$ cat config.mk
export PLATFORM = ihp-sg13g2
export DESIGN_NAME = ntt_pointwise_engine
export DESIGN_NICKNAME = d
export VERILOG_FILES = /design/src/rtl/ntt_pointwise_engine.sv
export SDC_FILE = /design/constraint.sdc
export NUM_CORES = 2
export LEC_CHECK = 0
export ABC_AREA = 1
export BUFFER_PORTS_ARGS = -buffer_cell sg13g2_buf_2
export CORE_UTILIZATION = 55
export CTS_BUF_LIST = sg13g2_buf_4 sg13g2_buf_8
export DETAILED_ROUTE_END_ITERATION = 10
export PLACE_DENSITY = 0.81
export SETUP_SLACK_MARGIN = 0.1
export SYNTH_ARGS = -nofsm -noshare
export SYNTH_HDL_FRONTEND = slang
export SYNTH_SLANG_ARGS = --single-unit
export TNS_END_PERCENT = 1
$ cat constraint.sdc
create_clock -name clk -period 51.6 [get_ports clk]
set_input_delay 5.16 -clock clk [delete_from_list [all_inputs] [get_ports clk]]
set_output_delay 5.16 -clock clk [all_outputs]
set_load 0.005 [all_outputs]
$ cat src/rtl/ntt_pointwise_engine.sv
// ntt_pointwise_engine: streams DEPTH words through a pipelined modular multiply.
// Modes: 0=PRODUCT (a*b), 1=SCALE (a*NINV), 2=REVSCALE (a[-i]*NINV), 3=reserved (err).
// Optional feature macro: NTT_PW_CHECKSUM_EN builds a running sum (mod MOD) of written words.
module ntt_pointwise_engine #(
   parameter int              DEPTH  = 1024,
   parameter int              SIZE   = 32,
   parameter longint unsigned MOD    = 998244353,
   parameter longint unsigned NINV   = 997269505,
   parameter int              RD_LAT = 1,
   localparam int             AW     = $clog2(DEPTH)
) (
   input  logic            clk,
   input  logic            rst_n,
   input  logic            start,
   input  logic [1:0]      mode,
   output logic            busy,
   output logic            done,
   output logic            err,
   output logic [AW-1:0]   a_addr,
   output logic            a_re,
   input  logic [SIZE-1:0] a_q,
   output logic [AW-1:0]   b_addr,
   output logic            b_re,
   input  logic [SIZE-1:0] b_q,
   output logic [AW-1:0]   r_addr,
   output logic            r_we,
   output logic [SIZE-1:0] r_d,
   output logic [SIZE-1:0] checksum
);

   typedef enum logic [1:0] {S_IDLE, S_RUN, S_DRAIN, S_DONE} state_t;

   localparam logic [1:0]        M_PRODUCT  = 2'd0;
   localparam logic [1:0]        M_REVSCALE = 2'd2;
   localparam logic [1:0]        M_RSVD     = 2'd3;
   localparam logic [2*SIZE-1:0] MOD_W      = (2*SIZE)'(MOD);
   localparam logic [SIZE-1:0]   NINV_W     = SIZE'(NINV);

   state_t              state_q, state_d;
   logic [AW-1:0]       cnt_q, cnt_d;
   logic [1:0]          mode_q, mode_d;
   logic                err_q, err_d;
   logic [RD_LAT+1:0]   tok_q;
   logic [AW-1:0]       idx_q [RD_LAT+2];
   logic [2*SIZE-1:0]   prod_q;
   logic [SIZE-1:0]     red_q;

   logic                issue;
   logic                accept;
   logic [AW-1:0]       rev_addr;
   logic [SIZE-1:0]     mult_b;
   logic [2*SIZE-1:0]   prod_d;

   assign issue    = (state_q == S_RUN);
   assign accept   = (state_q == S_IDLE) && start;
   assign rev_addr = AW'(0) - cnt_q;

   // State, index counter, latched mode and error flag
   always_ff @(posedge clk or negedge rst_n) begin
      if (!rst_n) begin
         state_q <= S_IDLE;
         cnt_q   <= '0;
         mode_q  <= '0;
         err_q   <= 1'b0;
      end else begin
         state_q <= state_d;
         cnt_q   <= cnt_d;
         mode_q  <= mode_d;
         err_q   <= err_d;
      end
   end

   // Next-state logic; the drain ends once only the write stage may still hold a token
   always_comb begin
      state_d = state_q;
      cnt_d   = cnt_q;
      mode_d  = mode_q;
      err_d   = err_q;
      case (state_q)
         S_IDLE: begin
            if (start) begin
               mode_d  = mode;
               err_d   = (mode == M_RSVD);
               cnt_d   = '0;
               state_d = (mode == M_RSVD) ? S_DONE : S_RUN;
            end
         end
         S_RUN: begin
            cnt_d = cnt_q + 1'b1;
            if (cnt_q == AW'(DEPTH - 1)) state_d = S_DRAIN;
         end
         S_DRAIN: begin
            if (tok_q[RD_LAT:0] == '0) state_d = S_DONE;
         end
         S_DONE:  state_d = S_IDLE;
         default: state_d = S_IDLE;
      endcase
   end

   // Read-port issue: addresses and enables are zero outside RUN
   always_comb begin
      a_re   = issue;
      a_addr = '0;
      b_re   = issue && (mode_q == M_PRODUCT);
      b_addr = '0;
      if (issue) a_addr = (mode_q == M_REVSCALE) ? rev_addr : cnt_q;
      if (b_re)  b_addr = cnt_q;
   end

   assign mult_b = (mode_q == M_PRODUCT) ? b_q : NINV_W;
   assign prod_d = (2*SIZE)'(a_q) * (2*SIZE)'(mult_b);

   // Valid tokens, multiply register and reduce register; idle stages carry zeros
   always_ff @(posedge clk or negedge rst_n) begin
      if (!rst_n) begin
         tok_q  <= '0;
         prod_q <= '0;
         red_q  <= '0;
      end else begin
         tok_q  <= {tok_q[RD_LAT:0], issue};
         prod_q <= tok_q[RD_LAT-1] ? prod_d : '0;
         red_q  <= tok_q[RD_LAT] ? SIZE'(prod_q % MOD_W) : '0;
      end
   end

   // Destination index travels alongside its token
   generate
      for (genvar gi = 0; gi < RD_LAT + 2; gi++) begin : g_idx
         if (gi == 0) begin : g_head
            // Capture the issued index (zero when nothing is issued)
            always_ff @(posedge clk or negedge rst_n) begin
               if (!rst_n) idx_q[0] <= '0;
               else        idx_q[0] <= issue ? cnt_q : '0;
            end
         end else begin : g_tail
            // Shift the index one stage further
            always_ff @(posedge clk or negedge rst_n) begin
               if (!rst_n) idx_q[gi] <= '0;
               else        idx_q[gi] <= idx_q[gi-1];
            end
         end
      end
   endgenerate

   assign r_we   = tok_q[RD_LAT+1];
   assign r_addr = idx_q[RD_LAT+1];
   assign r_d    = red_q;
   assign busy   = (state_q != S_IDLE);
   assign done   = (state_q == S_DONE);
   assign err    = err_q;

`ifdef NTT_PW_CHECKSUM_EN
   localparam logic [SIZE:0] MOD_S = (SIZE+1)'(MOD);
   logic [SIZE-1:0] sum_q;
   logic [SIZE:0]   sum_raw;

   assign sum_raw = {1'b0, sum_q} + {1'b0, red_q};

   // Modular accumulation of every written word; both operands are below MOD
   always_ff @(posedge clk or negedge rst_n) begin
      if (!rst_n)      sum_q <= '0;
      else if (accept) sum_q <= '0;
      else if (r_we)   sum_q <= (sum_raw >= MOD_S) ? SIZE'(sum_raw - MOD_S) : sum_raw[SIZE-1:0];
   end

   assign checksum = sum_q;
`else
   assign checksum = '0;
`endif

endmodule

==> flow_summary.yaml <==
run_status:
  status: "finished with violations"
  violations: "fanout limit"
run:
  drv_cap: 0
yosys:
  ys.warnings.count: 1
  synth-seq-cells: 142
  ys.flop_type: "dfrbpq_1"
  synth_area_mm2: 0.1244
  synth_cells: 11710
  seq_area_frac_synth_pct: 5.590
  synth.distinct_cells: 46
  syn_area_per_cell_um2: 10.63
clocking:
  clockBufferDepth: 3
  path_clk_slew_ns: 0.03
  cts_hold_buf: 0
  cts_made_buffers: 49
  cts_htree_levels: 5
  cts_tree: "done"
  worstSkewPairLatency_ns: 0.31
  clock_sinks: 142
  cts_root_buf: "buf_8"
hold_path:
  holdCritPathClass: "register to register"
  min_to: "idx_q[11]"
  holdCritStartpoint: "idx_q[21]"
  whs_path_depth: 0
setup_path:
  cp.arrival_ns: 47.72
  crit_fanout: 8
  r2r_slack_ns: 4.05
  slowest_stage: "dfrbpq_1"
  critPathLaunchType: "register"
  worst-setup-path-type: "register to register"
  required_ns: 51.77
  worstSetupEndpointType: "register"
  r2r-end: "r_d[27]"
  r2r-start: "prod_q[35]"
  crit_top_cell: "nand2_2"
  ff2ff_path_depth: 448
  max_stage_delay_ns: 0.27
timing:
  finalSetupViolCount: 0
  slew_headroom_pct: 71.57
  finalMaxSlewViolations: 0
  fin_crit_ns: 47.55
  skew_ns: 0.008244
  hold_viol: 0
  fmax_mhz: 21.03
  timing.final.crit_share_pct: 92.15
  worstMarginPinSlew_ns: 0.7129
  drv_fanout: 1
grt:
  antenna_found_initial: 9
  grt_max_degree: 17
  overflow: 0
  grt_pass1_wl_um: 428000
  grtUsageTotal_pct: 13.06
  grt_pass1_vias: 67030
die:
  start_util_pct: 55.42
  n_tap_cell: 0
  die_w_um: 510.7
  die_h_um: 510.7
  ioPinCount: 169
  rows: 125
  die_area_mm2: 0.2608
  core_area_mm2: 0.2245
finish:
  nets: 11780
  layout_commonest_cell: "nand2_1"
  fin_util_pct: 53.83
  drive_gt1_share_pct: 16.64
  diodes: 0
  final_cell_mix: "nand2_1 (1,603), nor2_1 (1,431), xor2_1 (1,420)"
  syn_to_final_growth_pct: -2.876
route:
  wire_per_inst_um: 23.34
  vias: 73290
  ant_nets: 0
  dr.pass1.iters: 5
  drc_errors: 0
  drt-initial-drc-count: 5466
  wirelength_um: 273500
  via_per_inst: 6.253
placed_design:
  portBuffers: 134
  hpwlAfterDp_um: 242300
  globalplace.congestion: 0.5731
==> registers in the layout, indices dropped and copies added (netlist names) <==
| register | cells |
|---|---|
| tok_q | 3 |
| err | 1 |
| cnt_q | 10 |
| prod_q | 64 |
| idx_q | 20 |
| mode_q | 2 |
| state_q | 2 |
| r_addr | 10 |
| r_d | 30 |
==> area by class of cell <==
cell class                      instances  area [um^2]
Multi-Input combinational cell       9829       101300
Fill cell                           13510       103700
Clock inverter                         14        76.20
Inverter                             1120         6984
Timing Repair Buffer                  533         4130
Clock buffer                           49         1156
Tie cell                               34        246.8
Sequential cell                       142         6956
==> what timing repair did <==
| action | 4_1_cts | 5_1_grt |
|---|---|---|
| endpoints found under the setup margin | 0 | 30 |
| resized for setup | 0 | 9 |
| hold endpoints to repair | 0 | 0 |
| setup buffers | 0 | 26 |
==> through the flow <==
step	instance area, um^2	std cells	setup WS (ns)	TNS, ns	hold slack (ns)
5_1_grt	120900	11720	-0.004022	-0.004022	0.1797
6_report	120900	11720	4.052	0	0.1907
3_5_place_dp	119400	11630	4.233	0	0.1842
3_3_place_gp	119400	11630	7.293	0	0.1841
4_1_cts	120600	11700	4.099	0	0.1740
2_1_floorplan	124700	11740	16.92	0	0.1836
==> layer usage <==
metal   up-vias  track usage (%)  part of all wire (%)  wire length, um
Metal3     4125            18.34                    38           104200
Metal2    32820            33.92                    51           138900
Metal1    36310                -                     -                -
Metal4       39            1.545                    11            30060
Metal5        -                0                  0.14              373
==> synthesized netlist by cell type, types with 5 or more instances <==
| cell type | number | area share, % |
|---|---|---|
| nand2b_2 | 66 | 0.77 |
| or2_1 | 10 | 0.073 |
| xor2_1 | 1420 | 17 |
| nand3_1 | 452 | 3.3 |
| inv_4 | 76 | 0.66 |
| and3_2 | 5 | 0.051 |
| dfrbpq_1 | 142 | 5.6 |
| buf_4 | 112 | 1.3 |
| nand2_1 | 1604 | 9.4 |
| buf_1 | 320 | 1.9 |
| nor2b_2 | 105 | 1.1 |
| nand2b_1 | 275 | 2.0 |
| nand4_1 | 118 | 1.0 |
| inv_1 | 870 | 3.8 |
| nand3b_1 | 25 | 0.26 |
| nor4_2 | 6 | 0.10 |
| nor3_2 | 48 | 0.63 |
| buf_16 | 52 | 1.9 |
| and2_1 | 337 | 2.5 |
| inv_8 | 12 | 0.17 |
| a22oi_1 | 89 | 0.78 |
| nor4_1 | 48 | 0.42 |
| nor3_1 | 155 | 1.1 |
| nand2_2 | 793 | 6.9 |
| nor2b_1 | 349 | 2.5 |
| and2_2 | 42 | 0.37 |
| nor2_2 | 329 | 2.9 |
| inv_2 | 161 | 0.94 |
| buf_2 | 17 | 0.12 |
| nor2_1 | 1432 | 8.4 |
| a21o_1 | 339 | 3.5 |
| o21ai_1 | 315 | 2.3 |
| a21oi_2 | 105 | 1.2 |
| buf_8 | 115 | 2.2 |
| a21oi_1 | 568 | 4.1 |
| and3_1 | 27 | 0.28 |
| xnor2_1 | 754 | 8.8 |
==> worst max path at each step <==
| stage | from | cells after the start | slack (ns) | end |
|---|---|---|---|---|
| 3_3_place_gp | prod_q[35] | 447 | 7.29 | r_d[20] |
| 5_1_grt | prod_q[35] | 450 | -0.004 | r_d[27] |
| 3_5_place_dp | prod_q[35] | 439 | 4.23 | r_d[27] |
| 6_report | prod_q[35] | 448 | 4.05 | r_d[27] |
| 4_1_cts | prod_q[35] | 439 | 4.10 | r_d[27] |
| 2_1_floorplan | prod_q[35] | 452 | 16.92 | r_d[2] |
==> worst max-delay path: cells and delay by family, from the launching register on <==
kind	cells	cell delay [ns]
xor gates and xnor gates	9	1.53
buffers and inverters	80	12.80
DFF	1	0.27
AOI/OAI and AO/OA	13	1.88
and+or+nand+nor	346	30.85
==> cells by family (layout without fill, tap and decap cells) <==
family                    after synthesis  after routing  share of synthesized area, %
and+or+nand+nor                      6232           6232                         44.06
xor gates and xnor gates             2174           2174                         25.36
buffers and inverters                1737           1716                         13.00
AOI/OAI and AO/OA                    1421           1421                         11.96
DFF                                   142            142                         5.590
muxes                                   2              2                       0.02916
other                                   1             34                      0.005832
Power is not shown: default switching activity piles up to over one toggle a cycle in this logic, so the estimate is an artifact.
